`config.mk`:
```
export PLATFORM = asap7
export DESIGN_NAME = stopwatch_routine
export DESIGN_NICKNAME = d
export VERILOG_FILES = /design/src/rtl/stopwatch_pkg.sv /design/src/rtl/key_edge.sv /design/src/rtl/stopwatch_routine.sv
export SDC_FILE = /design/constraint.sdc
export NUM_CORES = 1
export LEC_CHECK = 0
export BUFFER_PORTS_ARGS = -buffer_cell BUFx4_ASAP7_75t_R
export CELL_PAD_IN_SITES_DETAIL_PLACEMENT = 0
export CELL_PAD_IN_SITES_GLOBAL_PLACEMENT = 2
export CORE_ASPECT_RATIO = 1.4
export CORE_MARGIN = 1
export CORE_UTILIZATION = 25
export CORNER = BC
export CTS_BUF_LIST = BUFx8_ASAP7_75t_R
export CTS_CLUSTER_SIZE = 20
export DETAILED_ROUTE_END_ITERATION = 16
export PLACE_DENSITY = 0.64
export SKIP_CTS_REPAIR_TIMING = 1
export SYNTH_ARGS = -nofsm -noshare
export SYNTH_HDL_FRONTEND = slang
export SYNTH_SLANG_ARGS = --single-unit
```
`constraint.sdc`:
```
# times in ps, capacitances in fF
create_clock -name Clock -period 630 [get_ports Clock]
set_clock_uncertainty 20 [all_clocks]
set_input_delay 63 -clock Clock [delete_from_list [all_inputs] [get_ports Clock]]
set_output_delay 63 -clock Clock [all_outputs]
set_load 10 [all_outputs]
```
`src/rtl/stopwatch_pkg.sv`:
```
// Shared types and constants for the stopwatch routine: FSM state, 7-segment
// table, Out field layout and the reset/blank display word.
package stopwatch_pkg;

  typedef enum logic [1:0] {
    IDLE = 2'd0,
    RUN  = 2'd1,
    STOP = 2'd2
  } state_t;

  localparam logic [6:0] SEG_0 = 7'h40;
  localparam logic [6:0] SEG_1 = 7'h79;
  localparam logic [6:0] SEG_2 = 7'h24;
  localparam logic [6:0] SEG_3 = 7'h30;
  localparam logic [6:0] SEG_4 = 7'h19;
  localparam logic [6:0] SEG_5 = 7'h12;
  localparam logic [6:0] SEG_6 = 7'h02;
  localparam logic [6:0] SEG_7 = 7'h78;
  localparam logic [6:0] SEG_8 = 7'h00;
  localparam logic [6:0] SEG_9 = 7'h10;
  localparam logic [6:0] SEG_BLANK_ZERO = 7'h40;

  localparam int unsigned OUT_W    = 46;
  localparam int unsigned RED_LSB  = 36;
  localparam int unsigned RED_W    = 10;
  localparam int unsigned GRN_LSB  = 28;
  localparam int unsigned GRN_W    = 8;
  localparam int unsigned HEX3_LSB = 21;
  localparam int unsigned HEX2_LSB = 14;
  localparam int unsigned HEX1_LSB = 7;
  localparam int unsigned HEX0_LSB = 0;
  localparam int unsigned HEX_W    = 7;

  localparam logic [OUT_W-1:0] OUT_RESET =
    {18'd0, SEG_BLANK_ZERO, SEG_BLANK_ZERO, SEG_BLANK_ZERO, SEG_BLANK_ZERO};

  // Active-low segments, bit0=a .. bit6=g; non-BCD codes show all segments off.
  function automatic logic [6:0] seg(input logic [3:0] d);
    logic [6:0] s;
    case (d)
      4'd0:    s = SEG_0;
      4'd1:    s = SEG_1;
      4'd2:    s = SEG_2;
      4'd3:    s = SEG_3;
      4'd4:    s = SEG_4;
      4'd5:    s = SEG_5;
      4'd6:    s = SEG_6;
      4'd7:    s = SEG_7;
      4'd8:    s = SEG_8;
      4'd9:    s = SEG_9;
      default: s = 7'h7f;
    endcase
    return s;
  endfunction

endpackage

```
`src/rtl/key_edge.sv`:
```
// Pushbutton conditioner: 2-flop synchronizer plus falling-edge detect,
// producing a registered 1-cycle press pulse 3 cycles after the pin falls.
module key_edge (
  input  logic clk,
  input  logic rst,
  input  logic key,
  output logic pulse
);

  logic s1, s2, s3;

  always_ff @(posedge clk or posedge rst) begin
    if (rst) begin
      s1    <= 1'b1;
      s2    <= 1'b1;
      s3    <= 1'b1;
      pulse <= 1'b0;
    end else begin
      s1    <= key;
      s2    <= s1;
      s3    <= s2;
      pulse <= s3 & ~s2;
    end
  end

endmodule

```
`src/rtl/stopwatch_routine.sv`:
```
// Stopwatch: start/stop/clear FSM, 0.01 s prescaler, BCD ss.hh counter with
// 8-bit minutes, registered display word. Lap freeze under `STOPWATCH_LAP_EN.
module stopwatch_routine
  import stopwatch_pkg::*;
#(
  parameter int unsigned TICK_DIV = 500000
) (
  input  logic              Clock,
  input  logic              Reset,
  input  logic              KeyStart,
  input  logic              KeyClear,
  input  logic              KeyLap,
  output logic [OUT_W-1:0]  Out
);

  localparam int unsigned PW = (TICK_DIV > 2) ? $clog2(TICK_DIV) : 1;

  state_t        state;
  logic [PW-1:0] presc;
  logic [3:0]    h0, h1, s0, s1;
  logic [7:0]    minutes;
  logic          start_p, clear_p;
  logic          lap_q;
  logic          tick;

  key_edge u_start (.clk(Clock), .rst(Reset), .key(KeyStart), .pulse(start_p));
  key_edge u_clear (.clk(Clock), .rst(Reset), .key(KeyClear), .pulse(clear_p));

`ifdef STOPWATCH_LAP_EN
  logic lap_p;

  key_edge u_lap (.clk(Clock), .rst(Reset), .key(KeyLap), .pulse(lap_p));

  always_ff @(posedge Clock or posedge Reset) begin
    if (Reset)
      lap_q <= 1'b0;
    else if (clear_p)
      lap_q <= 1'b0;
    else if (lap_p && state == RUN)
      lap_q <= ~lap_q;
  end
`else
  logic lap_key_unused;
  assign lap_key_unused = KeyLap;
  assign lap_q          = 1'b0;
`endif

  assign tick = (state == RUN) && (presc == PW'(TICK_DIV - 1));

  always_ff @(posedge Clock or posedge Reset) begin
    if (Reset) begin
      state   <= IDLE;
      presc   <= '0;
      h0      <= '0;
      h1      <= '0;
      s0      <= '0;
      s1      <= '0;
      minutes <= '0;
    end else if (clear_p) begin
      state   <= IDLE;
      presc   <= '0;
      h0      <= '0;
      h1      <= '0;
      s0      <= '0;
      s1      <= '0;
      minutes <= '0;
    end else begin
      case (state)
        IDLE:    if (start_p) state <= RUN;
        RUN:     if (start_p) state <= STOP;
        STOP:    if (start_p) state <= RUN;
        default: state <= IDLE;
      endcase

      if (state == RUN)
        presc <= tick ? '0 : presc + PW'(1);

      // A tick coinciding with a start pulse still advances the count.
      if (tick) begin
        if (h0 == 4'd9) begin
          h0 <= 4'd0;
          if (h1 == 4'd9) begin
            h1 <= 4'd0;
            if (s0 == 4'd9) begin
              s0 <= 4'd0;
              if (s1 == 4'd5) begin
                s1      <= 4'd0;
                minutes <= minutes + 8'd1;
              end else begin
                s1 <= s1 + 4'd1;
              end
            end else begin
              s0 <= s0 + 4'd1;
            end
          end else begin
            h1 <= h1 + 4'd1;
          end
        end else begin
          h0 <= h0 + 4'd1;
        end
      end
    end
  end

  // While lap-frozen the digit and minute fields simply stop reloading.
  always_ff @(posedge Clock or posedge Reset) begin
    if (Reset) begin
      Out <= OUT_RESET;
    end else begin
      Out[RED_LSB +: RED_W] <= {state == RUN, lap_q, 8'h00};
      if (!lap_q) begin
        Out[GRN_LSB  +: GRN_W] <= minutes;
        Out[HEX3_LSB +: HEX_W] <= seg(s1);
        Out[HEX2_LSB +: HEX_W] <= seg(s0);
        Out[HEX1_LSB +: HEX_W] <= seg(h1);
        Out[HEX0_LSB +: HEX_W] <= seg(h0);
      end
    end
  end

endmodule

```
`asap7_excerpts/config.mk`:
```
# From asap7/config.mk (excerpt)
# The design's config.mk overrides what is set with ?=.
export DONT_USE_CELLS          = *x1p*_ASAP7* *xp*_ASAP7*
export DONT_USE_CELLS          += SDF* ICG*
export IO_PLACER_H             ?= M4
export IO_PLACER_V             ?= M5
export MIN_ROUTING_LAYER       ?= M2
export MIN_CLK_ROUTING_LAYER   ?= M4
export MAX_ROUTING_LAYER       ?= M7
```
`asap7_excerpts/tech.lef`:
```
# From asap7/lef/asap7_tech_1x_201209.lef (excerpt)
LAYER M2
  TYPE ROUTING ;
  DIRECTION HORIZONTAL ;
  WIDTH 0.018 ;
  PITCH 0.045 0.036 ;
END M2
LAYER M3
  TYPE ROUTING ;
  DIRECTION VERTICAL ;
  PITCH 0.036 ;
  WIDTH 0.018 ;
END M3
LAYER M4
  TYPE ROUTING ;
  DIRECTION HORIZONTAL ;
  PITCH 0.048 ;
  WIDTH 0.024 ;
END M4
LAYER M5
  TYPE ROUTING ;
  DIRECTION VERTICAL ;
  PITCH 0.048 ;
  WIDTH 0.024 ;
END M5
LAYER M6
  TYPE ROUTING ;
  DIRECTION HORIZONTAL ;
  PITCH 0.064 ;
  WIDTH 0.032 ;
END M6
LAYER M7
  TYPE ROUTING ;
  DIRECTION VERTICAL ;
  PITCH 0.064 ;
  WIDTH 0.032 ;
  TYPE ROUTING ;
  DIRECTION VERTICAL ;
END M7
# From asap7/lef/asap7sc7p5t_28_R_1x_220121a.lef (excerpt)
SITE asap7sc7p5t
  CLASS CORE ;
  SIZE 0.054 BY 0.270 ;
END asap7sc7p5t
```
`asap7_excerpts/setRC.tcl`:
```
# From asap7/setRC.tcl (excerpt)
# kohm/um and fF/um, for estimates until the routed wires are extracted.
set_layer_rc -layer M2 -resistance 4.62311E-02 -capacitance 1.84542E-01
set_layer_rc -layer M3 -resistance 3.63251E-02 -capacitance 1.53955E-01
set_layer_rc -layer M4 -resistance 2.03083E-02 -capacitance 1.89434E-01
set_layer_rc -layer M5 -resistance 1.93005E-02 -capacitance 1.71593E-01
set_layer_rc -layer M6 -resistance 1.18619E-02 -capacitance 1.76146E-01
set_layer_rc -layer M7 -resistance 1.25311E-02 -capacitance 1.47030E-01
set_wire_rc -signal -resistance 3.23151E-02 -capacitance 1.73323E-01
set_wire_rc -clock -resistance 5.13971E-02 -capacitance 1.44549E-01
```
`asap7_excerpts/cells.lib`:
```
/* Parts of the Liberty data used for synthesis and timing (excerpt, values as in the source).
   Cells: for some kinds of gate, the type with the most total area after synthesis of the first
   run. Some cells of the worst setup path after layout of the first run are included. Some of that
   path's arcs have their delay table, in full. Of an arc's conditions, only those that set its
   delay on the path are kept. Further tables are examples, with their first few index points only.
   All files have the units and conditions of the first. Other cells, attributes and tables are
   omitted. */
/* asap7/lib/NLDM/asap7sc7p5t_AO_RVT_FF_nldm_211120.lib.gz */
library (asap7sc7p5t_AO_RVT_FF_nldm_211120) {
  delay_model : table_lookup;
  capacitive_load_unit (1,ff);
  leakage_power_unit : "1pW";
  time_unit : "1ps";
  voltage_unit : "1V";
  input_threshold_pct_fall : 50;
  input_threshold_pct_rise : 50;
  nom_temperature : 0;
  nom_voltage : 0.77;
  output_threshold_pct_fall : 50;
  output_threshold_pct_rise : 50;
  slew_lower_threshold_pct_fall : 10;
  slew_lower_threshold_pct_rise : 10;
  slew_upper_threshold_pct_fall : 90;
  slew_upper_threshold_pct_rise : 90;
  operating_conditions (PVT_0P77V_0C) {
    process : 1;
    temperature : 0;
    voltage : 0.77;
  }
  lu_table_template (delay_template_7x7_x1) {
    variable_1 : input_net_transition;
    variable_2 : total_output_net_capacitance;
  }
  cell (AO21x1_ASAP7_75t_R) {
    area : 0.08748;
    leakage_power () {
      value : 82.0151;
    }
    pin (Y) {
      direction : output;
      function : "(A1 * A2) + (B)";
      timing () {
        related_pin : "B";
        timing_sense : positive_unate;
        timing_type : combinational;
        when : "(!A1 * A2)";
        cell_rise (delay_template_7x7_x1) {
          index_1 ("5, 10, 20, 40, 80, 160, 320");
          index_2 ("0.72, 1.44, 2.88, 5.76, 11.52, 23.04, 46.08");
          values ( \
            "10.343, 12.4777, 16.3956, 24.0208, 39.1377, 69.298, 129.574", \
            "11.8318, 13.9384, 17.8686, 25.4949, 40.6422, 70.8095, 131.094", \
            "13.9533, 16.1035, 20.0729, 27.7224, 42.8609, 73.0289, 133.312", \
            "16.7949, 18.9545, 22.9151, 30.5959, 45.7958, 75.9679, 136.258", \
            "20.3276, 22.5761, 26.5879, 34.2678, 49.4493, 79.7124, 140.036", \
            "24.4726, 26.9243, 31.0385, 38.7229, 53.9251, 84.197, 144.622", \
            "28.6874, 31.5124, 35.9731, 43.7917, 58.9716, 89.3005, 149.705" \
          );
        }
      }
    }
    pin (A1) {
      direction : input;
      capacitance : 0.620008;
    }
    pin (A2) {
      direction : input;
      capacitance : 0.634173;
    }
    pin (B) {
      direction : input;
      capacitance : 0.634463;
    }
  }
}
/* asap7/lib/NLDM/asap7sc7p5t_INVBUF_RVT_FF_nldm_220122.lib.gz */
library (asap7sc7p5t_INVBUF_RVT_FF_nldm_211120) {
  lu_table_template (delay_template_7x7_x1) {
    variable_1 : input_net_transition;
    variable_2 : total_output_net_capacitance;
  }
  cell (INVx1_ASAP7_75t_R) {
    area : 0.04374;
    leakage_power () {
      value : 32.6162;
    }
    pin (Y) {
      direction : output;
      function : "!A";
      timing () {
        related_pin : "A";
        timing_sense : negative_unate;
        timing_type : combinational;
        cell_rise (delay_template_7x7_x1) {
          index_1 ("5, 10, 20, 40, 80, 160, 320");
          index_2 ("0.72, 1.44, 2.88, 5.76, 11.52, 23.04, 46.08");
          values ( \
            "5.14806, 7.10554, 10.9386, 18.4988, 33.611, 63.8098, 124.057", \
            "6.61307, 8.77241, 12.5882, 20.1878, 35.2695, 65.3812, 125.717", \
            "8.68634, 11.5546, 16.0743, 23.6779, 38.7117, 68.7532, 129.057", \
            "11.5826, 15.3862, 21.4407, 30.6086, 45.8807, 76.0423, 136.01", \
            "15.5679, 20.7902, 28.861, 41.2033, 59.6935, 89.9615, 149.886", \
            "21.3729, 28.3053, 39.0587, 55.8996, 80.5968, 117.616, 178.899", \
            "30.1036, 39.2435, 53.6985, 75.924, 109.691, 159.007, 233.942" \
          );
        }
      }
    }
    pin (A) {
      direction : input;
      capacitance : 0.683716;
    }
  }
}
/* asap7/lib/NLDM/asap7sc7p5t_SEQ_RVT_FF_nldm_220123.lib */
library (asap7sc7p5t_SEQ_RVT_FF_nldm_220123) {
  lu_table_template (delay_template_7x7) {
    variable_1 : input_net_transition;
    variable_2 : total_output_net_capacitance;
  }
  power_lut_template (passive_power_template_7x1) {
    variable_1 : input_transition_time;
  }
  cell (DFFASRHQNx1_ASAP7_75t_R) {
    area : 0.37908;
    leakage_power () {
      value : 190.671;
    }
    pin (QN) {
      direction : output;
      function : "IQN";
      timing () {
        related_pin : "CLK";
        timing_sense : non_unate;
        timing_type : rising_edge;
        cell_fall (delay_template_7x7) {
          index_1 ("5, 10, 20, 40, 80, 160, 320");
          index_2 ("0.72, 1.44, 2.88, 5.76, 11.52, 23.04, 46.08");
          values ( \
            "36.5224, 40.4407, 46.7566, 56.3899, 71.9257, 99.6584, 153.253", \
            "38.0546, 41.9779, 48.2945, 57.9249, 73.4601, 101.169, 154.744", \
            "40.8568, 44.7739, 51.0991, 60.73, 76.2625, 103.966, 157.508", \
            "45.0069, 48.9207, 55.2367, 64.8754, 80.4174, 108.155, 161.747", \
            "50.5199, 54.4289, 60.7485, 70.3828, 85.9414, 113.695, 167.257", \
            "57.7569, 61.6462, 67.9493, 77.5765, 93.1119, 120.851, 174.49", \
            "66.8251, 70.6945, 76.9778, 86.5942, 102.135, 129.85, 183.41" \
          );
        }
      }
    }
    pin (CLK) {
      direction : input;
      capacitance : 0.503152;
      internal_power () {
        when : "(!D * !RESETN * !SETN * !QN)";
        rise_power (passive_power_template_7x1) {
          index_1 ("5, 10");
          values ( \
            "0.3345, 0.32966" \
          );
        }
      }
    }
    pin (D) {
      direction : input;
      capacitance : 0.623429;
    }
    pin (RESETN) {
      direction : input;
      capacitance : 0.802909;
    }
    pin (SETN) {
      direction : input;
      capacitance : 1.16446;
    }
    ff (IQN,IQNN) {
      clear : "!SETN";
      clocked_on : "CLK";
      next_state : "!D";
      preset : "!RESETN";
    }
  }
}
```
Word level (Yosys, flattened, before mapping):

Memory sizes are Yosys's and may differ from the RTL's. A register that Yosys moved wholly into a read port is not among the register bits.
Index checks and enable logic that the tools add are counted.

* multiplexer cells: 31
* eq/ne operators: 9
* reduce and logical (&&, ||, !) cells: 14
* add/sub/neg operators: 6
* bitwise gates (word level): 4

Operators with widths (number)
* $mux W4: 18
* $mux W19: 3
* $mux W8: 6
* $add A19 B1 Y19 const B: 1
* $eq A19 B19 Y1 const B: 1
* $add A4 B1 Y4 const B: 4
* $eq A4 B4 Y1 const B: 3
* $reduce_bool A2 Y1: 6
* $add A8 B1 Y8 const B: 1
* $mux W2: 3
* $ne A3 B1 Y1 const B: 2
* $reduce_and A5 Y1: 1
* $eq A4 B3 Y1 const B: 1
* $pmux W2 S2: 1
* $reduce_and A2 Y1: 2
* $reduce_and A4 Y1: 1
* $reduce_and A3 Y1: 1
* $and A1 B1 Y1: 2
* $eq A2 B1 Y1 const B: 1
* $eq A2 B2 Y1 const B: 1
* $logic_not A2 Y1: 1
* $not A1 Y1: 2
* $reduce_or A2 Y1: 1
* $logic_and A1 B1 Y1: 1

* output and inout bits: 46
* word-level logic and storage cells: 84
* memories kept: 4
* input port bits: 5
* register bits after elaboration: 90
* memory bits (read-only): 448

Memory list
* (name not given): words 16, bits a word 7, read ports 1, clocked after Yosys merged registers in 1, wr ports 0, RTL line stopwatch_pkg.sv:40 `case (d)`
* (name not given): words 16, bits a word 7, read ports 1, clocked after Yosys merged registers in 1, wr ports 0, RTL line stopwatch_pkg.sv:40
* (name not given): words 16, bits a word 7, read ports 1, clocked after Yosys merged registers in 1, wr ports 0, RTL line stopwatch_pkg.sv:40
* (name not given): words 16, bits a word 7, read ports 1, clocked after Yosys merged registers in 1, wr ports 0, RTL line stopwatch_pkg.sv:40

Depth between registers and ports, before layout:

Gate-level depths: netlist of the first run.

* depth in word-level cells: 7
* mapped depth: 7
* mapped depth without buffers: 5

Modules after synthesis:

From an unflattened synthesis of the first run, not the netlist that was laid out.

* cell total of the unflattened synthesis: 504
* area, all modules: 70.480 um^2

Modules (own cells, without submodules)
* stopwatch_routine: seq. area each 31.085 um^2, cells each 484, times used 1, area each 66.631 um^2
* key_edge: seq. area each 1.516 um^2, cells each 10, times used 2, area each 1.925 um^2

Least setup slack after synthesis of the first run:

Ideal clock, no wire load.

* path kind: reg2reg
* from: register presc[1]
* to: register presc[10]
* data arrival time: 210.1 ps
* period minus slack after synthesis: 244.7 ps
* slack: 385.3 ps
* stages on the path, launching flop included: 6
* library setup time: 14.6 ps
* data required time: 595.4 ps
* buffers on the path: 0
* path through: DFFASRHQNx1 OR5x1 OR5x1 OR4x1 XOR2x2 AND2x4

* word-level cells in the longest chain between the ends: 5
* elaborated cells between the ends (all ways): 6
* those cells by class: add/sub: 1; eq/ne: 1; mux: 3; reduce/logical: 1

Ends and longest elaborated chain
* start: declaration: RTL line stopwatch_routine.sv:19 `logic [PW-1:0] presc;`
* start signal: assignment: RTL line stopwatch_routine.sv:76 `presc <= tick ? '0 : presc + PW'(1);`
* branches (longest 2 deep; another with $add A19 B1 Y19)
* $mux W19 (*): RTL line stopwatch_routine.sv:76
* $mux W19 (*): RTL line stopwatch_routine.sv:75 `if (state == RUN)`
* $mux W19 (*): RTL line stopwatch_routine.sv:59 `end else if (clear_p) begin`

Mark *: on every way between the ends. The select of a mux whose other input is x is not followed.
A chain may end at the register's enable or synchronous reset.

Final worst setup path of the first run:

* from: register u_clear.pulse
* to: register s0[3]

* word-level cells in the longest chain between the ends: 2
* elaborated cells between the ends (all ways): 5
* those cells by class: mux: 1; reduce/logical: 4

Ends and longest elaborated chain
* start: declaration: RTL line key_edge.sv:7 `output logic pulse`
* start signal: assignment: RTL line key_edge.sv:22 `pulse <= s3 & ~s2;`
* $reduce_bool A2 Y1 (no source line)
* $reduce_and A3 Y1 (no source line)
* end signal: assignment: RTL line stopwatch_routine.sv:93 `s0 <= s0 + 4'd1;`
* end: declaration: RTL line stopwatch_routine.sv:20 `logic [3:0] h0, h1, s0, s1;`

Several ways; a longest one is shown, not always the timed one.

Use of the excerpt's cells after synthesis of the first run:

Instances and area
* DFFASRHQNx1: number 90, total area 34.117 um^2
* INVx1: number 85, total area 3.718 um^2
* AO21x1: number 42, total area 3.674 um^2
* other types (34): number 292, total area 29.962 um^2
* all cells: number 509, total area 71.471 um^2

Cell delays on the worst setup path of the routed design of the first run:

With extracted wires. A load is pins plus wire; the timer also models wire resistance, so a delay can differ from the table's value at that load.

* path kind: reg2reg
* clock arrival at the launching flip-flop: 42.1 ps

Arcs
* DFFASRHQNx1: arc CLK -> QN, edge in and out rise -> fall, wire delay to the input 0.0 ps, slew at the input 13.0 ps, load capacitance 32.33 fF, arc delay 116.9 ps, output arrival 159.0 ps
* INVx1: arc A -> Y, edge in and out fall -> rise, wire delay to the input 12.0 ps, slew at the input 184.7 ps, load capacitance 4.53 fF, arc delay 51.1 ps, output arrival 222.2 ps
* AO31x2: arc B -> Y, edge in and out rise -> rise, wire delay to the input 0.8 ps, slew at the input 67.9 ps, load capacitance 20.15 fF, arc delay 56.6 ps, output arrival 279.6 ps
* AND5x1: arc C -> Y, edge in and out rise -> rise, wire delay to the input 6.1 ps, slew at the input 72.2 ps, load capacitance 0.85 fF, arc delay 36.9 ps, output arrival 322.6 ps
* AO21x1: arc B -> Y, edge in and out rise -> rise, wire delay to the input 0.1 ps, slew at the input 13.9 ps, load capacitance 0.69 fF, arc delay 12.6 ps, output arrival 335.3 ps

* data arrival time: 335.3 ps
* data required time: 638.7 ps
* slack: 303.3 ps

==> results of run 1 <==
==> power by group through the flow <==
stage	Sequential, W	Combinational [W]	Clock [W]
finish	0.000199	0.000153	0.000148
global route	0.000201	0.000159	0.000159
CTS	0.000200	0.000155	0.000153
detailed placement	0.000203	0.000154	0
global placement	0.000203	0.000154	0
floorplan	0.000188	0.000141	0
==> critical path: stages (launching register included) <==
cell         delay, ps
DFFASRHQNx1        117
INVx1               51
AO31x2              57
AND5x1              37
AO21x1              13
==> cells in the final DEF (no fill, tap or decap), types with 2 or more instances in the layout <==
cell	Yosys	final
DFFASRHQNx1	90	90
TIEHIx1	1	90
INVx1	85	87
AO21x1	42	42
BUFx4	0	40
AND2x2	27	27
OR3x1	25	25
AND3x1	23	23
NOR2x1	21	21
NAND2x1	20	20
AND5x1	17	17
OR4x1	12	12
OA21x2	12	12
AO221x1	12	12
OR5x1	11	11
AND4x1	10	10
BUFx8	0	10
OAI21x1	9	9
TIELOx1	1	9
XNOR2x2	8	8
OA211x2	8	8
OR2x2	7	7
XOR2x2	6	6
NOR3x1	4	4
INVx2	0	4
NAND3x1	3	3
AO22x1	3	3
BUFx3	7	2
==> registers in the layout, indices dropped and copies added (netlist names), 2 cells and up <==
name and cells:
state 2, s1 4, h0 4, Out 37, presc 19, s0 4
minutes 8, h1 4
==> kinds of logic after synthesis <==
kind of cell | share of synthesized area
xor gates and xnor gates | 0.0339
DFF | 0.477
buffers and inverters | 0.0973
AOI/OAI and AO/OA | 0.145
and+or+nand+nor | 0.245
other | 0.00122
==> cell type report <==
type,instances,area (µm²),share of cell area
tie,99,4.33,0.0521
multi-input combinational,290,30.3,0.365
timing repair buffer,42,4.26,0.0513
clock buffer,10,1.75,0.0211
clock inverter,6,0.306,0.00369
inverter,85,3.73,0.0449
tap,146,4.26,0.0513
sequential,90,34.1,0.411
==> worst min path at each step <==
| stage | start | end | slack [ps] | depth (start not counted) |
|---|---|---|---|---|
| after global placement | u_start.s1 | u_start.s2 | 11 | 1 |
| final | KeyStart | u_start.s1 | 4 | 1 |
| after detailed placement | u_start.s1 | u_start.s2 | 12 | 1 |
| after CTS | KeyClear | u_clear.s1 | 1 | 1 |
| after floorplan | u_clear.s1 | u_clear.s2 | 11 | 1 |
| after global routing | KeyClear | u_clear.s1 | 1 | 1 |
==> metal layers <==
metal | wire length (µm) | global-route usage
M5 | 37 | 0.0165
M3 | 816 | 0.115
M4 | 75 | 0.0156
M6 | 0 | 0
M7 | 0 | 0
M2 | 505 | 0.0962
==> metrics by stage <==
stage	setup slack, ps	std cells	hold slack, ps	total power [W]
finish	303	768	3.57	0.000501
global route	296	768	0.952	0.000520
CTS	308	768	1.28	0.000507
detailed placement	312	752	11.8	0.000358
global placement	316	752	11.3	0.000357
floorplan	301	606	10.8	0.000329
==> impl_metrics.env, run 1 <==
export IMPL_vias_per_cell=6.33
export IMPL_synth_common_cells="DFFASRHQNx1 (90), INVx1 (85), AO21x1 (42), BUFx2 (34), AND2x2 (27)"
export IMPL_reg2reg_slack_ps=303
export IMPL_area_growth_pct=16.2
export IMPL_fmaxAchievable_mhz=3060
export IMPL_synth_seq_cells=90
export IMPL_critical_path_max_fanout=39
export IMPL_port_buffers=40
export IMPL_post_route_period_util=0.519
export IMPL_tns_ps=0
export IMPL_path_clk_slew_ps=13
export IMPL_drv_cap=0
export IMPL_p_per_area_nw_per_um2=6030
export IMPL_coreArea_um2=281
export IMPL_drv_slew=0
export IMPL_hold_viol=0
export IMPL_fillCellCount=1345
export IMPL_drc=0
export IMPL_ys_flop_type="DFFASRHQNx1"
export IMPL_detail_route_wl_per_cell_um=1.87
export IMPL_drt_iter0_markers=166
export IMPL_power_frac_seq=0.398
export IMPL_die_h_um=22.0
export IMPL_final_nets=622
export IMPL_p_sw_w=0.000194
export IMPL_track_usage=0.0505
export IMPL_drive_gt1_frac=0.207
export IMPL_grt_overflow=0
export IMPL_tritoncts="built"
export IMPL_netlist_area_um2=71.5
export IMPL_clkSinkCount=90
export IMPL_die_w_um=16.3
export IMPL_first_pass_iters=4
export IMPL_yosysSeqAreaShare=0.477
export IMPL_synth_area_top_cells="DFFASRHQNx1 (48%), INVx1 (5.2%), AO21x1 (5.1%)"
export IMPL_grt_pass1_wl_um=2320
export IMPL_wl_um=1440
export IMPL_place_area_um2=81.0
export IMPL_arrival_ps=335
export IMPL_vias=4865
export IMPL_cts_root_buf="BUFx8"
export IMPL_grt_max_degree=50
export IMPL_diodes=0
export IMPL_p_int_w=0.000306
export IMPL_place_gp_congestion=0.532
export IMPL_clockBufferDepth=2
export IMPL_synthCells=509
export IMPL_criticalPathCategory="reg2reg"
export IMPL_async_flop_share=1.00
export IMPL_ant_nets=0
export IMPL_ff2ff_path_depth=4
export IMPL_power_leakage_nw=38.7
export IMPL_ys_types=37
export IMPL_combinationalPowerShare=0.306
export IMPL_ios=51
export IMPL_dpl_hpwl_um=1020
export IMPL_synth_top_area_cell="DFFASRHQNx1"
export IMPL_rr_startpoint="u_clear.pulse"
export IMPL_peakVddDrop_uv=1650
export IMPL_numCtsBuffers=9
export IMPL_cp_data_required_time_ps=639
export IMPL_critPathLaunch="u_clear.pulse"
export IMPL_status="finished, final reports clean"
export IMPL_endpoint="s0[3]"
export IMPL_yosysMostFrequentCell="DFFASRHQNx1"
export IMPL_cp_end_kind="register"
export IMPL_yosysWarningCount=1
export IMPL_clkPwrFrac=0.296
export IMPL_synth_top_area_share=0.477
export IMPL_clk_latency_ps=42
export IMPL_rsz0062_at_grt="false"
export IMPL_swShare=0.388
export IMPL_cts_max_level=3
export IMPL_worstSetupStartpointType="register"
export IMPL_min_period_ps=327
export IMPL_setup_violations=0
export IMPL_grt_pass1_vias=4648
export IMPL_fin_util=0.296
export IMPL_dieArea_um2=358
export IMPL_hold_path_class="in2reg"
export IMPL_design_area_um2=83.1
export IMPL_max_slew_margin_rel=0.322
export IMPL_rows=73
export IMPL_worstReg2RegEnd="s0[3]"
export IMPL_start_util=0.254
export IMPL_syn_area_per_cell_um2=0.140
export IMPL_worst_slew_pin_slew_ps=217
No activity file was read; power rests on OpenSTA's default activity.
==> inputs of run 2 (changes only) <==
- PLACE_DENSITY: 0.64 -> 0.66
- clock period: 630 -> 290 ps (I/O delays scaled with it)
==> impl_metrics.env, run 2 (synthesis results as in run 1) <==
export IMPL_max_slew_margin_rel=0.753
export IMPL_coreArea_um2=281
export IMPL_criticalPathCategory="reg2reg"
export IMPL_top_regs="Out (37), presc (19), minutes (8)"
export IMPL_multiInputGateArea_um2=30.3
export IMPL_largest_reg_flops=37
export IMPL_path_clk_slew_ps=14
export IMPL_clockBufferDepth=2
export IMPL_ant_nets=0
export IMPL_fmaxAchievable_mhz=3860
export IMPL_peakVddDrop_uv=3260
export IMPL_drive_gt1_frac=0.247
export IMPL_rsz0062_at_grt="false"
export IMPL_wl_um=1470
export IMPL_die_h_um=22.0
export IMPL_post_route_period_util=0.894
export IMPL_vias_per_cell=6.27
export IMPL_diodes=0
export IMPL_regMostFlops="Out"
export IMPL_grt_overflow=0
export IMPL_worst_slew_pin_slew_ps=79.2
export IMPL_ios=51
export IMPL_wl_m4_um=83
export IMPL_dpl_hpwl_um=1080
export IMPL_setup_violations=0
export IMPL_fillCellCount=1334
export IMPL_dr_wl_m3_um=835
export IMPL_power_leakage_nw=42.4
export IMPL_arrival_ps=268
export IMPL_tritoncts="built"
export IMPL_detail_route_wl_per_cell_um=1.83
export IMPL_grt_pass1_wl_um=2380
export IMPL_dieArea_um2=358
export IMPL_area_growth_pct=20.5
export IMPL_port_buffers=40
export IMPL_min_period_ps=259
export IMPL_clkSinkCount=90
export IMPL_vias=5012
export IMPL_place_gp_congestion=0.550
export IMPL_clk_latency_ps=43
export IMPL_critical_path_max_fanout=8
export IMPL_hold_path_class="in2reg"
export IMPL_drv_slew=0
export IMPL_cts_root_buf="BUFx8"
export IMPL_layout_common_cells="DFFASRHQNx1 (90), TIEHIx1 (90), INVx1 (86)"
export IMPL_tns_ps=0
export IMPL_grt_pass1_vias=4852
export IMPL_track_usage=0.0511
export IMPL_hold_viol=0
export IMPL_first_pass_iters=3
export IMPL_numCtsBuffers=9
export IMPL_m2_length_um=511
export IMPL_worstSetupStartpointType="register"
export IMPL_start_util=0.254
export IMPL_drv_cap=0
export IMPL_cp_data_required_time_ps=299
export IMPL_rows=73
export IMPL_status="finished, final reports clean"
export IMPL_die_w_um=16.3
export IMPL_drc=0
export IMPL_fin_util=0.307
export IMPL_drt_iter0_markers=142
export IMPL_cp_end_kind="register"
export IMPL_seqCellArea_um2=34.1
export IMPL_final_nets=653
export IMPL_grt_max_degree=32
export IMPL_p_per_area_nw_per_um2=13200
export IMPL_cts_max_level=3
run 2: routing by layer:
layer / vias to the layer above / GRT usage / share of wire
M5: 0 / 0.0153 / 0.024
M6: 0 / 0 / 0
M3: 201 / 0.117 / 0.57
M2: 2869 / 0.0992 / 0.35
M7: - / 0 / 0
M4: 41 / 0.0141 / 0.057
M1: 1901 / - / -
run 2: where the power goes:
group | leakage (nW) | internal (W) | switching (W)
registers | 9.64 | 0.000381 | 0.0000225
logic | 30.8 | 0.000137 | 0.000244
clock network | 1.92 | 0.000190 | 0.000159
run 2: worst max-delay path: stages, from the launching register on:
cell	delay, ps
DFFASRHQNx1	61
OR5x1	42
OR4x1	43
OR5x1	38
XOR2x2	25
AND2x2	14
run 2: area by class of cell:
type                            instances  share of cell area
Tie cell                               99              0.0503
Sequential cell                        90               0.396
Clock buffer                           12              0.0244
Inverter                               85              0.0433
Tap cell                              146              0.0494
Timing Repair Buffer                   73              0.0823
Multi-Input combinational cell        290               0.352
Clock inverter                          4             0.00237
run 2: path summary, 6_finish.rpt:
path,from,end,slack (ps),cells after the start
setup / recovery,presc[7],presc[17],31,5
hold / removal,KeyClear,u_clear.s1,6,4
setup reg to reg,presc[7],presc[17],31,5
hold reg to reg,u_start.s1,u_start.s2,9,1
max in group asynchronous,Reset,Out[20],163,5
min in group asynchronous,Reset,Out[8],10,4
run 2: through the flow:
stage / cell area [µm²] / hold slack [ps] / std cells / total power, W / setup WS, ps
global placement: 83.3 / 11.2 / 775 / 0.000790 / 36.1
global route: 86.1 / 3.91 / 799 / 0.00117 / 25.6
detailed placement: 83.3 / 11.4 / 775 / 0.000793 / 35.8
floorplan: 75.7 / -0.972 / 606 / 0.000715 / 45.3
finish: 86.1 / 6.35 / 799 / 0.00113 / 30.9
CTS: 85.6 / -33.6 / 791 / 0.00114 / 30.0
==> inputs of run 3 (changes only) <==
- CORE_UTILIZATION: 25 -> 38
- PLACE_DENSITY: 0.66 -> 0.88
- RECOVER_POWER: unset -> 25
==> impl_metrics.env, run 3 (synthesis results as in run 1) <==
export IMPL_status="finished, final reports clean"
export IMPL_clk_latency_ps=42
export IMPL_drv_cap=0
export IMPL_power_leakage_nw=42.1
export IMPL_criticalPathCategory="reg2reg"
export IMPL_cp_data_required_time_ps=307
export IMPL_worst_slew_pin_slew_ps=214
export IMPL_drive_gt1_frac=0.249
export IMPL_multiInputGateArea_um2=30.3
export IMPL_hold_viol=0
export IMPL_fillCellCount=995
export IMPL_top_regs="Out (37), presc (19), minutes (8)"
export IMPL_grt_pass1_wl_um=2240
export IMPL_ios=51
export IMPL_area_growth_pct=19.4
export IMPL_rows=59
export IMPL_min_period_ps=255
export IMPL_largest_reg_flops=37
export IMPL_clkSinkCount=90
export IMPL_vias=4980
export IMPL_detail_route_wl_per_cell_um=1.74
export IMPL_grt_pass1_vias=4814
export IMPL_die_w_um=13.6
export IMPL_critical_path_max_fanout=13
export IMPL_coreArea_um2=184
export IMPL_numCtsBuffers=9
export IMPL_layout_common_cells="DFFASRHQNx1 (90), TIEHIx1 (90), INVx1 (86)"
export IMPL_peakVddDrop_uv=4320
export IMPL_drv_slew=0
export IMPL_final_nets=655
export IMPL_dieArea_um2=248
export IMPL_grt_max_degree=29
export IMPL_max_slew_margin_rel=0.333
export IMPL_hold_path_class="in2reg"
export IMPL_track_usage=0.0696
export IMPL_cts_root_buf="BUFx8"
export IMPL_worstSetupStartpointType="register"
export IMPL_grt_overflow=0
export IMPL_report_power_total_w=0.00112
export IMPL_rsz0062_at_grt="false"
export IMPL_first_pass_iters=4
export IMPL_tritoncts="built"
export IMPL_wl_um=1350
export IMPL_p_per_area_nw_per_um2=13100
export IMPL_fmaxAchievable_mhz=3920
export IMPL_start_util=0.388
export IMPL_drt_iter0_markers=67
export IMPL_setup_violations=0
export IMPL_vias_per_cell=6.44
export IMPL_dpl_hpwl_um=996
export IMPL_cts_max_level=3
export IMPL_ant_nets=0
export IMPL_diodes=0
export IMPL_die_h_um=18.2
export IMPL_tns_ps=0
export IMPL_dpl_cell_count=750
export IMPL_clockBufferDepth=2
export IMPL_port_buffers=40
export IMPL_place_gp_congestion=0.554
export IMPL_fin_cells=773
export IMPL_post_route_period_util=0.879
export IMPL_path_clk_slew_ps=15
export IMPL_arrival_ps=272
export IMPL_seqCellArea_um2=34.1
export IMPL_cp_end_kind="register"
export IMPL_drc=0
export IMPL_regMostFlops="Out"
-- run 3: changes by cell type in the layout (fill, tap and decap cells not counted), sizes merged --
| cell | delta |
|---|---|
| BUF | -1 |
| CKINVDC | +1 |
| INV | +2 |
-- run 3: path summary, 6_finish.rpt --
path / to / from / slack, ps / depth (start not counted)
worst max-delay path: minutes[3] / presc[0] / 35 / 5
worst min-delay path: u_start.s1 / KeyStart / 5 / 4
worst max register to register: minutes[3] / presc[0] / 35 / 5
worst min register to register: u_clear.s2 / u_clear.s1 / 11 / 1
max in group asynchronous: presc[12] / Reset / 125 / 4
min in group asynchronous: Out[10] / Reset / 34 / 3
-- run 3: final cells by class --
type,instances,share of cell area
sequential,90,0.400
multi-input combinational,290,0.355
timing repair buffer,75,0.0820
tie,99,0.0508
inverter,85,0.0436
tap,118,0.0403
clock buffer,9,0.0185
clock inverter,7,0.00974
-- run 3: routing by layer --
metal	routed length (µm)	GRT usage	vias to the layer above
M5	43	0.0192	0
M4	75	0.0168	42
M3	769	0.163	201
M7	0	0	-
M6	0	0	0
M2	456	0.137	2831
M1	-	-	1906
-- run 3: worst max-delay path, stage by stage, from the launching register on --
cell and delay [ps]:
DFFASRHQNx1 61, OR4x1 35, OR5x1 37, OA31x2 33, OR3x1 36, AO221x1 25
-- run 3: through the flow --
step / cell area [µm²] / hold WS [ps] / worst slack, ps / util
after global placement: 82.5 / 11.1 / 40.5 / 0.448
final: 85.3 / 5.30 / 35.1 / 0.463
after floorplan: 75.7 / -0.972 / 45.3 / -
after detailed placement: 82.5 / 11.6 / 38.9 / 0.448
after global routing: 85.3 / 3.90 / 28.7 / 0.463
after CTS: 84.9 / -31.8 / 35.3 / 0.461
-- run 3: report_power, final --
part	total, W	internal (W)	switching (W)
logic	0.000372	0.000134	0.000238
registers	0.000406	0.000381	0.0000253
clock network	0.000340	0.000157	0.000183
total	0.00112	0.000671	0.000447
